===== src/rtl/mem_arbiter.sv =====
// Two-port arbiter for the unified instruction/data memory: CPU controller vs DMA/loader.
// Round-robin on contention, fixed MEM_LAT-cycle access, registered gnt/done pulses and rdata.
`timescale 1ns/1ps
module mem_arbiter #(
  parameter int AW      = 5,
  parameter int DW      = 8,
  parameter int MEM_LAT = 2
) (
  input  logic          clk,
  input  logic          rst,
  input  logic          cpu_req,
  input  logic          cpu_we,
  input  logic [AW-1:0] cpu_addr,
  input  logic [DW-1:0] cpu_wdata,
  output logic          cpu_gnt,
  output logic          cpu_done,
  output logic [DW-1:0] cpu_rdata,
  input  logic          dma_req,
  input  logic          dma_we,
  input  logic [AW-1:0] dma_addr,
  input  logic [DW-1:0] dma_wdata,
  output logic          dma_gnt,
  output logic          dma_done,
  output logic [DW-1:0] dma_rdata,
  output logic          mem_en,
  output logic          mem_we,
  output logic [AW-1:0] mem_addr,
  output logic [DW-1:0] mem_wdata,
  input  logic [DW-1:0] mem_rdata,
  output logic          busy
);

  typedef enum logic [1:0] {IDLE, ACCESS, DONE} state_t;
  typedef enum logic {OWN_CPU, OWN_DMA} owner_t;

  localparam logic [3:0] LAT_INIT = 4'(MEM_LAT - 1);

  state_t          state, state_next;
  owner_t          owner, last_owner, winner;
  logic [3:0]      lat_cnt;
  logic            we_q;
  logic [AW-1:0]   addr_q;
  logic [DW-1:0]   wdata_q;
  logic            grant;
  logic            last_beat;

  // Round-robin pick; the result only matters when at least one request is up.
  function automatic owner_t pick_owner(input logic c_req, input logic d_req,
                                        input owner_t last);
    if (c_req && d_req)
      return (last == OWN_CPU) ? OWN_DMA : OWN_CPU;
    return d_req ? OWN_DMA : OWN_CPU;
  endfunction

  always_ff @(posedge clk or negedge rst) begin
    if (!rst) state <= IDLE;
    else      state <= state_next;
  end

  always_comb begin
    state_next = state;
    grant      = 1'b0;
    winner     = OWN_CPU;
    last_beat  = 1'b0;
    case (state)
      IDLE: begin
        if (cpu_req || dma_req) begin
          grant      = 1'b1;
          winner     = pick_owner(cpu_req, dma_req, last_owner);
          state_next = ACCESS;
        end
      end
      ACCESS: begin
        if (lat_cnt == 4'd0) begin
          last_beat  = 1'b1;
          state_next = DONE;
        end
      end
      DONE:    state_next = IDLE;
      default: state_next = IDLE;
    endcase
  end

  assign mem_en    = (state == ACCESS);
  assign mem_we    = (state == ACCESS) && we_q;
  assign mem_addr  = addr_q;
  assign mem_wdata = wdata_q;
  assign busy      = (state != IDLE);

  // Transaction registers: latched at grant so requester inputs are ignored mid-access.
  always_ff @(posedge clk or negedge rst) begin
    if (!rst) begin
      owner      <= OWN_CPU;
      last_owner <= OWN_DMA;
      lat_cnt    <= 4'd0;
      we_q       <= 1'b0;
      addr_q     <= '0;
      wdata_q    <= '0;
    end else if (grant) begin
      owner      <= winner;
      last_owner <= winner;
      lat_cnt    <= LAT_INIT;
      if (winner == OWN_DMA) begin
        we_q    <= dma_we;
        addr_q  <= dma_addr;
        wdata_q <= dma_wdata;
      end else begin
        we_q    <= cpu_we;
        addr_q  <= cpu_addr;
        wdata_q <= cpu_wdata;
      end
    end else if (state == ACCESS && lat_cnt != 4'd0) begin
      lat_cnt <= lat_cnt - 4'd1;
    end
  end

  always_ff @(posedge clk or negedge rst) begin
    if (!rst) begin
      cpu_gnt  <= 1'b0;
      dma_gnt  <= 1'b0;
      cpu_done <= 1'b0;
      dma_done <= 1'b0;
    end else begin
      cpu_gnt  <= grant && (winner == OWN_CPU);
      dma_gnt  <= grant && (winner == OWN_DMA);
      cpu_done <= last_beat && (owner == OWN_CPU);
      dma_done <= last_beat && (owner == OWN_DMA);
    end
  end

  // Read data is captured on the final access beat and held until the next read by that port.
  always_ff @(posedge clk or negedge rst) begin
    if (!rst) begin
      cpu_rdata <= '0;
      dma_rdata <= '0;
    end else if (last_beat && !we_q) begin
      if (owner == OWN_CPU) cpu_rdata <= mem_rdata;
      else                  dma_rdata <= mem_rdata;
    end
  end

endmodule


===== config.mk =====
export PLATFORM = ihp-sg13g2
export DESIGN_NAME = mem_arbiter
export DESIGN_NICKNAME = d
export VERILOG_FILES = /design/src/rtl/mem_arbiter.sv
export SDC_FILE = /design/constraint.sdc
export NUM_CORES = 1
export LEC_CHECK = 0
export ABC_AREA = 1
export BUFFER_PORTS_ARGS = -buffer_cell sg13g2_buf_2
export CAP_MARGIN = 10
export CORE_ASPECT_RATIO = 0.5
export CORE_UTILIZATION = 26
export CTS_CLUSTER_DIAMETER = 80
export DETAILED_ROUTE_END_ITERATION = 7
export GPL_TIMING_DRIVEN = 0
export SYNTH_ARGS = -nofsm -noshare
export SYNTH_HDL_FRONTEND = slang
export SYNTH_SLANG_ARGS = --single-unit

===== constraint.sdc =====
create_clock -name clk -period 1.05 [get_ports clk]
set_input_delay 0.21 -clock clk [delete_from_list [all_inputs] [get_ports clk]]
set_output_delay 0.21 -clock clk [all_outputs]
set_load 0.03 [all_outputs]

==> results of run 1 <==
==> layout by cell type, fill, tap and decap left out, types with 2 or more instances in the layout <==
cell	n
o21ai_1	27
nor2_2	6
dfrbpq_1	39
nand3_1	24
buf_1	20
nor3_2	2
dfrbpq_2	3
buf_4	3
buf_2	80
nand2_1	55
inv_1	15
buf_8	14
nor2_1	13
==> state kept, by name, indices dropped and copies added, names as in the netlist, 2 cells and up <==
signal     flops
cpu_rdata      8
mem_addr       5
dma_rdata      8
lat_cnt        4
state          2
mem_wdata      8
==> final cells by class <==
| cell class | instances | area [sq um] | share of cell area (%) |
|---|---|---|---|
| inverter | 11 | 67.13 | 1.462 |
| clock inverter | 6 | 32.66 | 0.7112 |
| sequential | 42 | 2063 | 44.92 |
| clock buffer | 9 | 212.3 | 4.623 |
| buffer | 8 | 87.09 | 1.896 |
| timing repair buffer | 101 | 990.7 | 21.57 |
| multi-input combinational | 135 | 1139 | 24.81 |
==> power by group through the flow <==
stage | Sequential (mW) | Clock [mW] | Combinational (mW)
finish | 3.43 | 1.07 | 2.66
global route | 3.50 | 1.15 | 2.92
CTS | 3.43 | 1.09 | 2.53
detailed placement | 3.43 | 0 | 2.37
global placement | 3.40 | 0 | 2.24
floorplan | 3.92 | 0 | 0.901
==> cell usage after synthesis <==
master / n / share of area (%)
nand2_1: 56 / 12
dfrbpq_1: 42 / 62
o21ai_1: 27 / 7.4
nand3_1: 24 / 6.6
nor2_1: 15 / 3.3
inv_1: 11 / 1.8
buf_1: 4 / 0.88
buf_2: 4 / 1.1
nor2_2: 4 / 1.3
nor3_2: 2 / 0.99
a21o_1: 1 / 0.38
a21oi_1: 1 / 0.27
nand2b_1: 1 / 0.27
nor2b_1: 1 / 0.27
nor3_1: 1 / 0.27
nor4_1: 1 / 0.33
xnor2_1: 1 / 0.44
==> worst max-delay path: stages, from the launching register on <==
cell,delay [ps]
dfrbpq_2,190
inv_4,40
buf_16,70
buf_8,70
buf_8,80
nor2_2,60
buf_8,100
==> worst paths after layout <==
kind / from / end / slack (ps) / cells past startpoint
min: mem_rdata[0] / cpu_rdata[0] / 220 / 3
max: we_q / mem_we / 50 / 6
max reg2reg: lat_cnt[0] / dma_rdata[5] / 80 / 7
min reg2reg: cpu_rdata[1] / cpu_rdata[1] / 280 / 2
max in group asynchronous: rst / mem_wdata[7] / 350 / 3
min in group asynchronous: rst / state[1] / 370 / 2
==> logic make-up (layout without fill, tap and decap cells) <==
family                 after synthesis  after routing
AO/OA/AOI/OAI                       29             29
flip-flops                          42             42
AND/OR/NAND/NOR                    105            105
buffers and inverters               19            135
XOR/XNOR                             1              1
==> metal layers <==
| metal | track usage, % | vias up | wire length (um) |
|---|---|---|---|
| Metal5 | 0 | - | 0 |
| Metal4 | 0 | 0 | 148 |
| Metal1 | - | 909 | - |
| Metal3 | 7.809 | 27 | 3534 |
| Metal2 | 12.68 | 747 | 4448 |
==> what timing repair did <==
item | in CTS | in global routing
pin swaps | 2 | 4
setup buffers | 4 | 6
gates resized for setup | 16 | 16
hold buffers | 0 | 0
endpoints found under the setup margin | 27 | 33
==> through the flow <==
stage               hold WS [ps]  util, %  cells  power [mW]  setup slack (ps)
finish                     222.2    38.23    312       7.164             51.67
global route               215.8    38.23    312       7.568            -11.85
CTS                        217.2    37.10    306       7.050             2.124
detailed placement         279.6    34.20    287       5.805            -209.0
global placement           276.4    33.23    271       5.647            -25.01
floorplan                  267.7        -    196       4.825             136.9
==> impl_metrics.json, run 1 <==
{
  "vias": 1683,
  "synthMuxAreaShare_pct": 0,
  "worst_pin_slew_ps": 242.6,
  "die_width_um": 194.6,
  "syn-num-nets": 236,
  "place.gp.congestion": 0.5660,
  "tns_ps": 0,
  "worstSetupEndpointType": "output port",
  "avgRoutedWirePerCell_um": 26.06,
  "finClkSkew_ps": 2.119,
  "areaGrowthSynthToFinish_pct": 38.69,
  "rows": 20,
  "timing.final.crit_share_pct": 95.08,
  "nFillCells": 769,
  "finalNetCount": 348,
  "pwr-share-comb_pct": 37.1,
  "slew_viol_final": 0,
  "n_antenna_cell": 0,
  "die_area_sq_mm": 0.02234,
  "max_freq_mhz": 1002,
  "ios": 76,
  "drv_cap": 0,
  "first_global_vias": 1832,
  "synth-simple-area-share_pct": 25.59,
  "cts_sinks": 42,
  "drc_errors": 0,
  "ant_nets": 0,
  "dp_hpwl_mm": 6.630,
  "swShare_pct": 32.12,
  "seqPwrFrac_pct": 47.9,
  "grt_overflow_total": 0,
  "maxSlewHeadroom_pct": 90.32,
  "p_clk_share_pct": 15.0,
  "yosysUniqueCellTypes": 17,
  "cts_buffers": 9,
  "ys_ff_latch": 42,
  "finalCriticalPeriod_ps": 998.3,
  "dpl_cell_area_sq_mm": 0.004108,
  "initialDrtViolationCount": 71,
  "h-tree-depth": 3,
  "final_cell_area_sq_mm": 0.004592,
  "arrival_ps": 790,
  "first_pass_iters": 4,
  "hold_viol_final": 0,
  "clockBufferDepth": 2,
  "taps": 0,
  "p_int_mw": 4.862,
  "yosys_warnings": 1,
  "worstSetupStartpointType": "register",
  "holdCritPathClass": "in2reg",
  "final-setup-viol-count": 0,
  "syn_area_per_cell_sq_um": 16.89,
  "synthXorXnorAreaFrac_pct": 0.4384,
  "status": "completed",
  "grt_pass1_wl_mm": 12.37,
  "insertion_delay_ps": 170,
  "irDropWorstVdd_v": 0.01060,
  "power_density_mw_per_mm2": 1560,
  "synthCells": 196,
  "worst_ep_required_time_ps": 840,
  "ys_seq_area_share_pct": 62.14,
  "antenna_found_initial": 0,
  "grt_start_max_net_pins": 9,
  "layout-drive-gt1-share_pct": 35.90,
  "synth-compound-area-share_pct": 8.055,
  "core-area_sq_mm": 0.01201,
  "clk_pin_slew_worst_paths_ps": 30,
  "start_util_pct": 27.57,
  "tritoncts": "built",
  "grt_use_total_pct": 4.936,
  "vias_per_cell": 5.394,
  "die_y_um": 114.8,
  "port_buffers": 75,
  "totalWireLength_mm": 8.131,
  "critPathKind": "reg2out",
  "power.switching_mw": 2.301,
  "drv_fanout": 0,
  "cts.root.buffer_cell": "buf_8",
  "p_leak_nw": 491.1,
  "netlist_area_sq_mm": 0.003311,
  "synth_comb_area_leader": "simple AND/OR/NAND/NOR gates",
  "critical_path.max_fanout": 8
}
Note: power is estimated with default switching activity, not from simulation.
==> run 2, diff against run 1 <==
--- a/config.mk
+++ b/config.mk
@@ -8,7 +8,7 @@
 export ABC_AREA = 1
 export BUFFER_PORTS_ARGS = -buffer_cell sg13g2_buf_2
 export CAP_MARGIN = 10
-export CORE_ASPECT_RATIO = 0.5
+export CORE_ASPECT_RATIO = 1.5
 export CORE_UTILIZATION = 26
 export CTS_CLUSTER_DIAMETER = 80
 export DETAILED_ROUTE_END_ITERATION = 7
==> run 2 against run 1 <==
Against the previous run:
- sequential power hardly changed
- highest routed layer unchanged
- die area is 1.4% lower
- clock skew is 5.4 ps higher
- design area is 1.7% higher
- first-iteration DRC count is 5.6% lower
- fmax is 4.5% lower
==> impl_metrics.json, run 2 (synthesis gave the netlist of run 1 again) <==
{
  "postCtsHoldBufs": 0,
  "holdCritPathClass": "in2reg",
  "final_common_cell": "buf_2",
  "irDropWorstVdd_v": 0.01082,
  "drv_fanout": 0,
  "rsz0062_at_grt": "true",
  "finalCriticalPeriod_ps": 1045,
  "critical_path.max_fanout": 6,
  "totalWireLength_mm": 8.145,
  "n_antenna_cell": 0,
  "globalRoutemetal4Util_pct": 0,
  "port_buffers": 75,
  "cts.root.buffer_cell": "buf_4",
  "max_freq_mhz": 956.6,
  "areaGrowthSynthToFinish_pct": 41.10,
  "avgRoutedWirePerCell_um": 24.91,
  "p_total_mw": 6.999,
  "worstPathCellList": "inv_4 > buf_16 > buf_16 > buf_16 > nor2_2 > buf_8",
  "maxSlewHeadroom_pct": 90.22,
  "die_width_um": 127.1,
  "rows": 36,
  "clockBufferDepth": 2,
  "worstSetupStartpointType": "register",
  "initialDrtViolationCount": 67,
  "worstHoldStart": "cpu_wdata[1]",
  "crit_path_frequent_cell": "buf_16",
  "grtUsagemetal2_pct": 12.70,
  "tritoncts": "built",
  "cts_buffers": 9,
  "final_core_util_pct": 37.45,
  "layout-drive-gt1-share_pct": 34.25,
  "grt_start_max_net_pins": 9,
  "final_cell_area_sq_mm": 0.004672,
  "r2r-start": "last_owner",
  "grt_overflow_total": 0,
  "vias_per_cell": 5.272,
  "ios": 76,
  "worstSetupEndpointType": "output port",
  "grt_pass1_wl_mm": 12.03,
  "first_pass_iters": 4,
  "arrival_ps": 840,
  "core-area_sq_mm": 0.01248,
  "worst_ep_required_time_ps": 840,
  "antenna_found_initial": 0,
  "hold_viol_final": 0,
  "h-tree-depth": 3,
  "clk_pin_slew_worst_paths_ps": 50,
  "use_metal3_pct": 8.156,
  "status": "completed",
  "cts_sinks": 42,
  "vias": 1724,
  "drc_errors": 0,
  "grt_use_total_pct": 5.107,
  "final-setup-viol-count": 0,
  "busiest_layer": "Metal2",
  "slew_viol_final": 0,
  "first_global_vias": 1805,
  "worst_pin_slew_ps": 245.2,
  "timing.final.crit_share_pct": 99.56,
  "critPathSlowestCell": "dfrbpq_2",
  "ant_nets": 0,
  "start_util_pct": 26.54,
  "drv_cap": 0,
  "power_density_mw_per_mm2": 1498,
  "taps": 0,
  "dp_hpwl_mm": 6.143,
  "finalNetCount": 363,
  "startpoint": "we_q",
  "insertion_delay_ps": 230,
  "die_area_sq_mm": 0.02202,
  "finClkSkew_ps": 7.484,
  "mostFrequentLayoutCells": "80 x buf_2, 55 x nand2_1, 39 x dfrbpq_1, 35 x buf_1, 27 x o21ai_1",
  "dpl_cell_area_sq_mm": 0.004101,
  "p_leak_nw": 513.4,
  "cp_slowest_stage_delay_ps": 200,
  "place.gp.congestion": 0.5570,
  "die_y_um": 173.2,
  "critPathKind": "reg2out"
}
## run 2: cell count changes in the layout (fill, tap and decap cells not counted), sizes merged
cell	previous run	this run
buf	118	133
## run 2: per-stage QoR
| step | TNS (ps) | hold slack (ps) | setup slack (ps) | instances |
|---|---|---|---|---|
| 6_report | 0 | 159.6 | 4.604 | 327 |
| 5_1_grt | -167.8 | 149.4 | -60.91 | 327 |
| 4_1_cts | -28.40 | 148.9 | -28.40 | 307 |
| 3_5_place_dp | -2396 | 277.4 | -196.6 | 286 |
| 3_3_place_gp | -600.4 | 276.1 | -56.19 | 271 |
| 2_1_floorplan | 0 | 267.7 | 136.9 | 196 |
## run 2: final timing paths
kind	endpoint	slack, ps	depth (start not counted)
max	mem_we	5	6
min	mem_wdata[1]	160	3
max reg2reg	mem_addr[3]	40	5
min reg2reg	dma_rdata[7]	290	2
max in group asynchronous	mem_addr[4]	370	3
min in group asynchronous	mem_wdata[5]	360	2
## run 2: report_power, final
| part | switching [mW] | total [mW] | internal, mW |
|---|---|---|---|
| registers | 0.227 | 3.40 | 3.17 |
| clock network | 0.369 | 0.702 | 0.332 |
| logic | 1.70 | 2.90 | 1.20 |
| total | 2.29 | 7.00 | 4.71 |
## run 2: metal layers
metal	wire (um)	up-vias
Metal4	132	0
Metal3	3706	33
Metal5	0	-
Metal2	4306	758
Metal1	-	933
## run 2: repair_timing
| action | CTS | global route |
|---|---|---|
| setup endpoints to repair | 29 | 35 |
| setup buffers | 6 | 20 |
| pin swaps | 4 | 2 |
| resized for setup | 19 | 14 |
## run 2: final cells by class
cell class	count	area (sq um)
clock inverters	6	32.66
multi-input cells	135	1139
plain buffers	8	108.9
repair buffers	116	1130
flip-flops and latches	42	2063
inverters	11	67.13
clock buffers	9	130.6
fillers	815	7804
## run 2: critical path: cells and delay by family (launching register included)
| family | cells | cell delay, ps |
|---|---|---|
| flops | 1 | 200 |
| buf+inv | 5 | 340 |
| simple gates | 1 | 60 |
==> run 3, diff against run 2 <==
--- a/config.mk
+++ b/config.mk
@@ -6,9 +6,11 @@
 export NUM_CORES = 1
 export LEC_CHECK = 0
 export ABC_AREA = 1
+export ABC_CLOCK_PERIOD_IN_PS = 1050
 export BUFFER_PORTS_ARGS = -buffer_cell sg13g2_buf_2
 export CAP_MARGIN = 10
 export CORE_ASPECT_RATIO = 1.5
+export CORE_MARGIN = 30
 export CORE_UTILIZATION = 26
 export CTS_CLUSTER_DIAMETER = 80
 export DETAILED_ROUTE_END_ITERATION = 7
==> run 3 against run 2 <==
Against the previous run:
- core utilization fell by 1.0 points
- combinational power fell by 6%
- via count fell by 2.9%
- register-to-register slack improved by 30 ps
- sequential share of layout area rose by 1.3 points
- cell count fell by 3.4%
- total power fell by 2.5%
==> impl_metrics.json, run 3 (synthesis gave the netlist of run 1 again) <==
{
  "status": "completed",
  "swShare_pct": 33.13,
  "worst_pin_slew_ps": 233.0,
  "pwr-share-comb_pct": 39.9,
  "timing.final.crit_share_pct": 94.66,
  "cts_buffers": 9,
  "rows": 36,
  "power.switching_mw": 2.262,
  "h-tree-depth": 3,
  "p_leak_nw": 517.1,
  "initialDrtViolationCount": 113,
  "first_pass_iters": 4,
  "grt_use_total_pct": 4.043,
  "tns_ps": 0,
  "maxSlewHeadroom_pct": 90.71,
  "die_y_um": 198.2,
  "insertion_delay_ps": 230,
  "clk_pin_slew_worst_paths_ps": 40,
  "p_int_mw": 4.564,
  "max_freq_mhz": 1006,
  "irDropWorstVdd_v": 0.01563,
  "worst_ep_required_time_ps": 840,
  "arrival_ps": 780,
  "ant_nets": 0,
  "p_total_mw": 6.826,
  "grt_pass1_wl_mm": 12.94,
  "stdcell_count": 316,
  "finClkSkew_ps": 3.411,
  "dp_cells": 287,
  "die_width_um": 152.1,
  "mostFrequentLayoutCells": "79 x buf_2, 55 x nand2_1, 39 x dfrbpq_1, 27 x o21ai_1, 25 x buf_1",
  "dp_hpwl_mm": 7.217,
  "clockBufferDepth": 2,
  "final_core_util_pct": 36.40,
  "taps": 0,
  "worstSetupStartpointType": "register",
  "drc_errors": 0,
  "worst_slack_ps": 56.06,
  "rsz0062_at_grt": "true",
  "areaGrowthSynthToFinish_pct": 37.15,
  "vias_per_cell": 5.297,
  "p_clk_share_pct": 10.3,
  "place.gp.congestion": 0.5790,
  "core-area_sq_mm": 0.01248,
  "avgRoutedWirePerCell_um": 28.33,
  "hold_viol_final": 0,
  "ios": 76,
  "finalCriticalPeriod_ps": 993.9,
  "die_area_sq_mm": 0.03016,
  "drv_fanout": 0,
  "dpl_cell_area_sq_mm": 0.004108,
  "worstSetupEndpointType": "output port",
  "final-setup-viol-count": 0,
  "final_cell_area_sq_mm": 0.004541,
  "vias": 1674,
  "grt_overflow_total": 0,
  "seqPwrFrac_pct": 49.8,
  "port_buffers": 75,
  "tritoncts": "built",
  "cts_sinks": 42,
  "holdCritPathClass": "in2reg",
  "hold_slack_ps": 160.4,
  "cts.root.buffer_cell": "buf_4",
  "slew_viol_final": 0,
  "n_antenna_cell": 0,
  "start_util_pct": 26.54,
  "final_common_cell": "buf_2",
  "drv_cap": 0,
  "grt_start_max_net_pins": 9,
  "critical_path.max_fanout": 8,
  "power_density_mw_per_mm2": 1503,
  "first_global_vias": 1792,
  "pre_cts_ws_ps": -199.0,
  "layout-drive-gt1-share_pct": 35.13,
  "finalNetCount": 352,
  "totalWireLength_mm": 8.953,
  "critPathKind": "reg2out",
  "antenna_found_initial": 0
}
-- run 3: cell count changes in the layout (fill, tap and decap cells not counted) --
cell / change
buf_8: -2
buf_4: +3
buf_1: -10
buf_2: -1
buf_16: -1
-- run 3: critical path, cell delays in order, from the launching register on --
cell and delay, ps:
dfrbpq_2 200, inv_4 40, buf_16 70, buf_16 70
nor2_2 70, buf_8 100
-- run 3: final timing paths --
check	depth (start not counted)	slack, ps	endpoint	from
max	5	60	mem_we	we_q
min	3	160	mem_wdata[2]	cpu_wdata[2]
max reg2reg	7	70	dma_rdata[1]	lat_cnt[0]
min reg2reg	2	290	cpu_rdata[7]	cpu_rdata[7]
max in group asynchronous	3	400	mem_addr[4]	rst
min in group asynchronous	2	320	dma_rdata[3]	rst
-- run 3: power groups by stage --
stage | clock, mW | sequential, mW | combinational [mW]
floorplan | 0 | 3.92 | 0.901
finish | 0.704 | 3.40 | 2.72
CTS | 0.724 | 3.41 | 2.69
global route | 0.791 | 3.45 | 2.98
detailed placement | 0 | 3.42 | 2.42
global placement | 0 | 3.41 | 2.31
-- run 3: layout make-up --
class | instances | area (sq um)
Timing Repair Buffer | 105 | 999.7
Sequential cell | 42 | 2063
Clock inverter | 6 | 32.66
Inverter | 11 | 67.13
Multi-Input combinational cell | 135 | 1139
Clock buffer | 9 | 130.6
Fill cell | 824 | 7934
Buffer | 8 | 108.9
-- run 3: repair_timing --
action / in CTS / in global routing
hold buffers: 0 / 0
gates resized for setup: 19 / 12
pin swaps: 4 / 2
endpoints found under the setup margin: 26 / 30
setup buffers: 7 / 8
-- run 3: per-layer routing --
metal / global-route usage [%] / vias up / share of wire [%] / wire [um]
Metal5: 0 / - / 0.29 / 26
Metal3: 7.254 / 35 / 51 / 4527
Metal4: 0 / 2 / 1.2 / 103
Metal1: - / 907 / - / -
Metal2: 9.103 / 730 / 48 / 4295
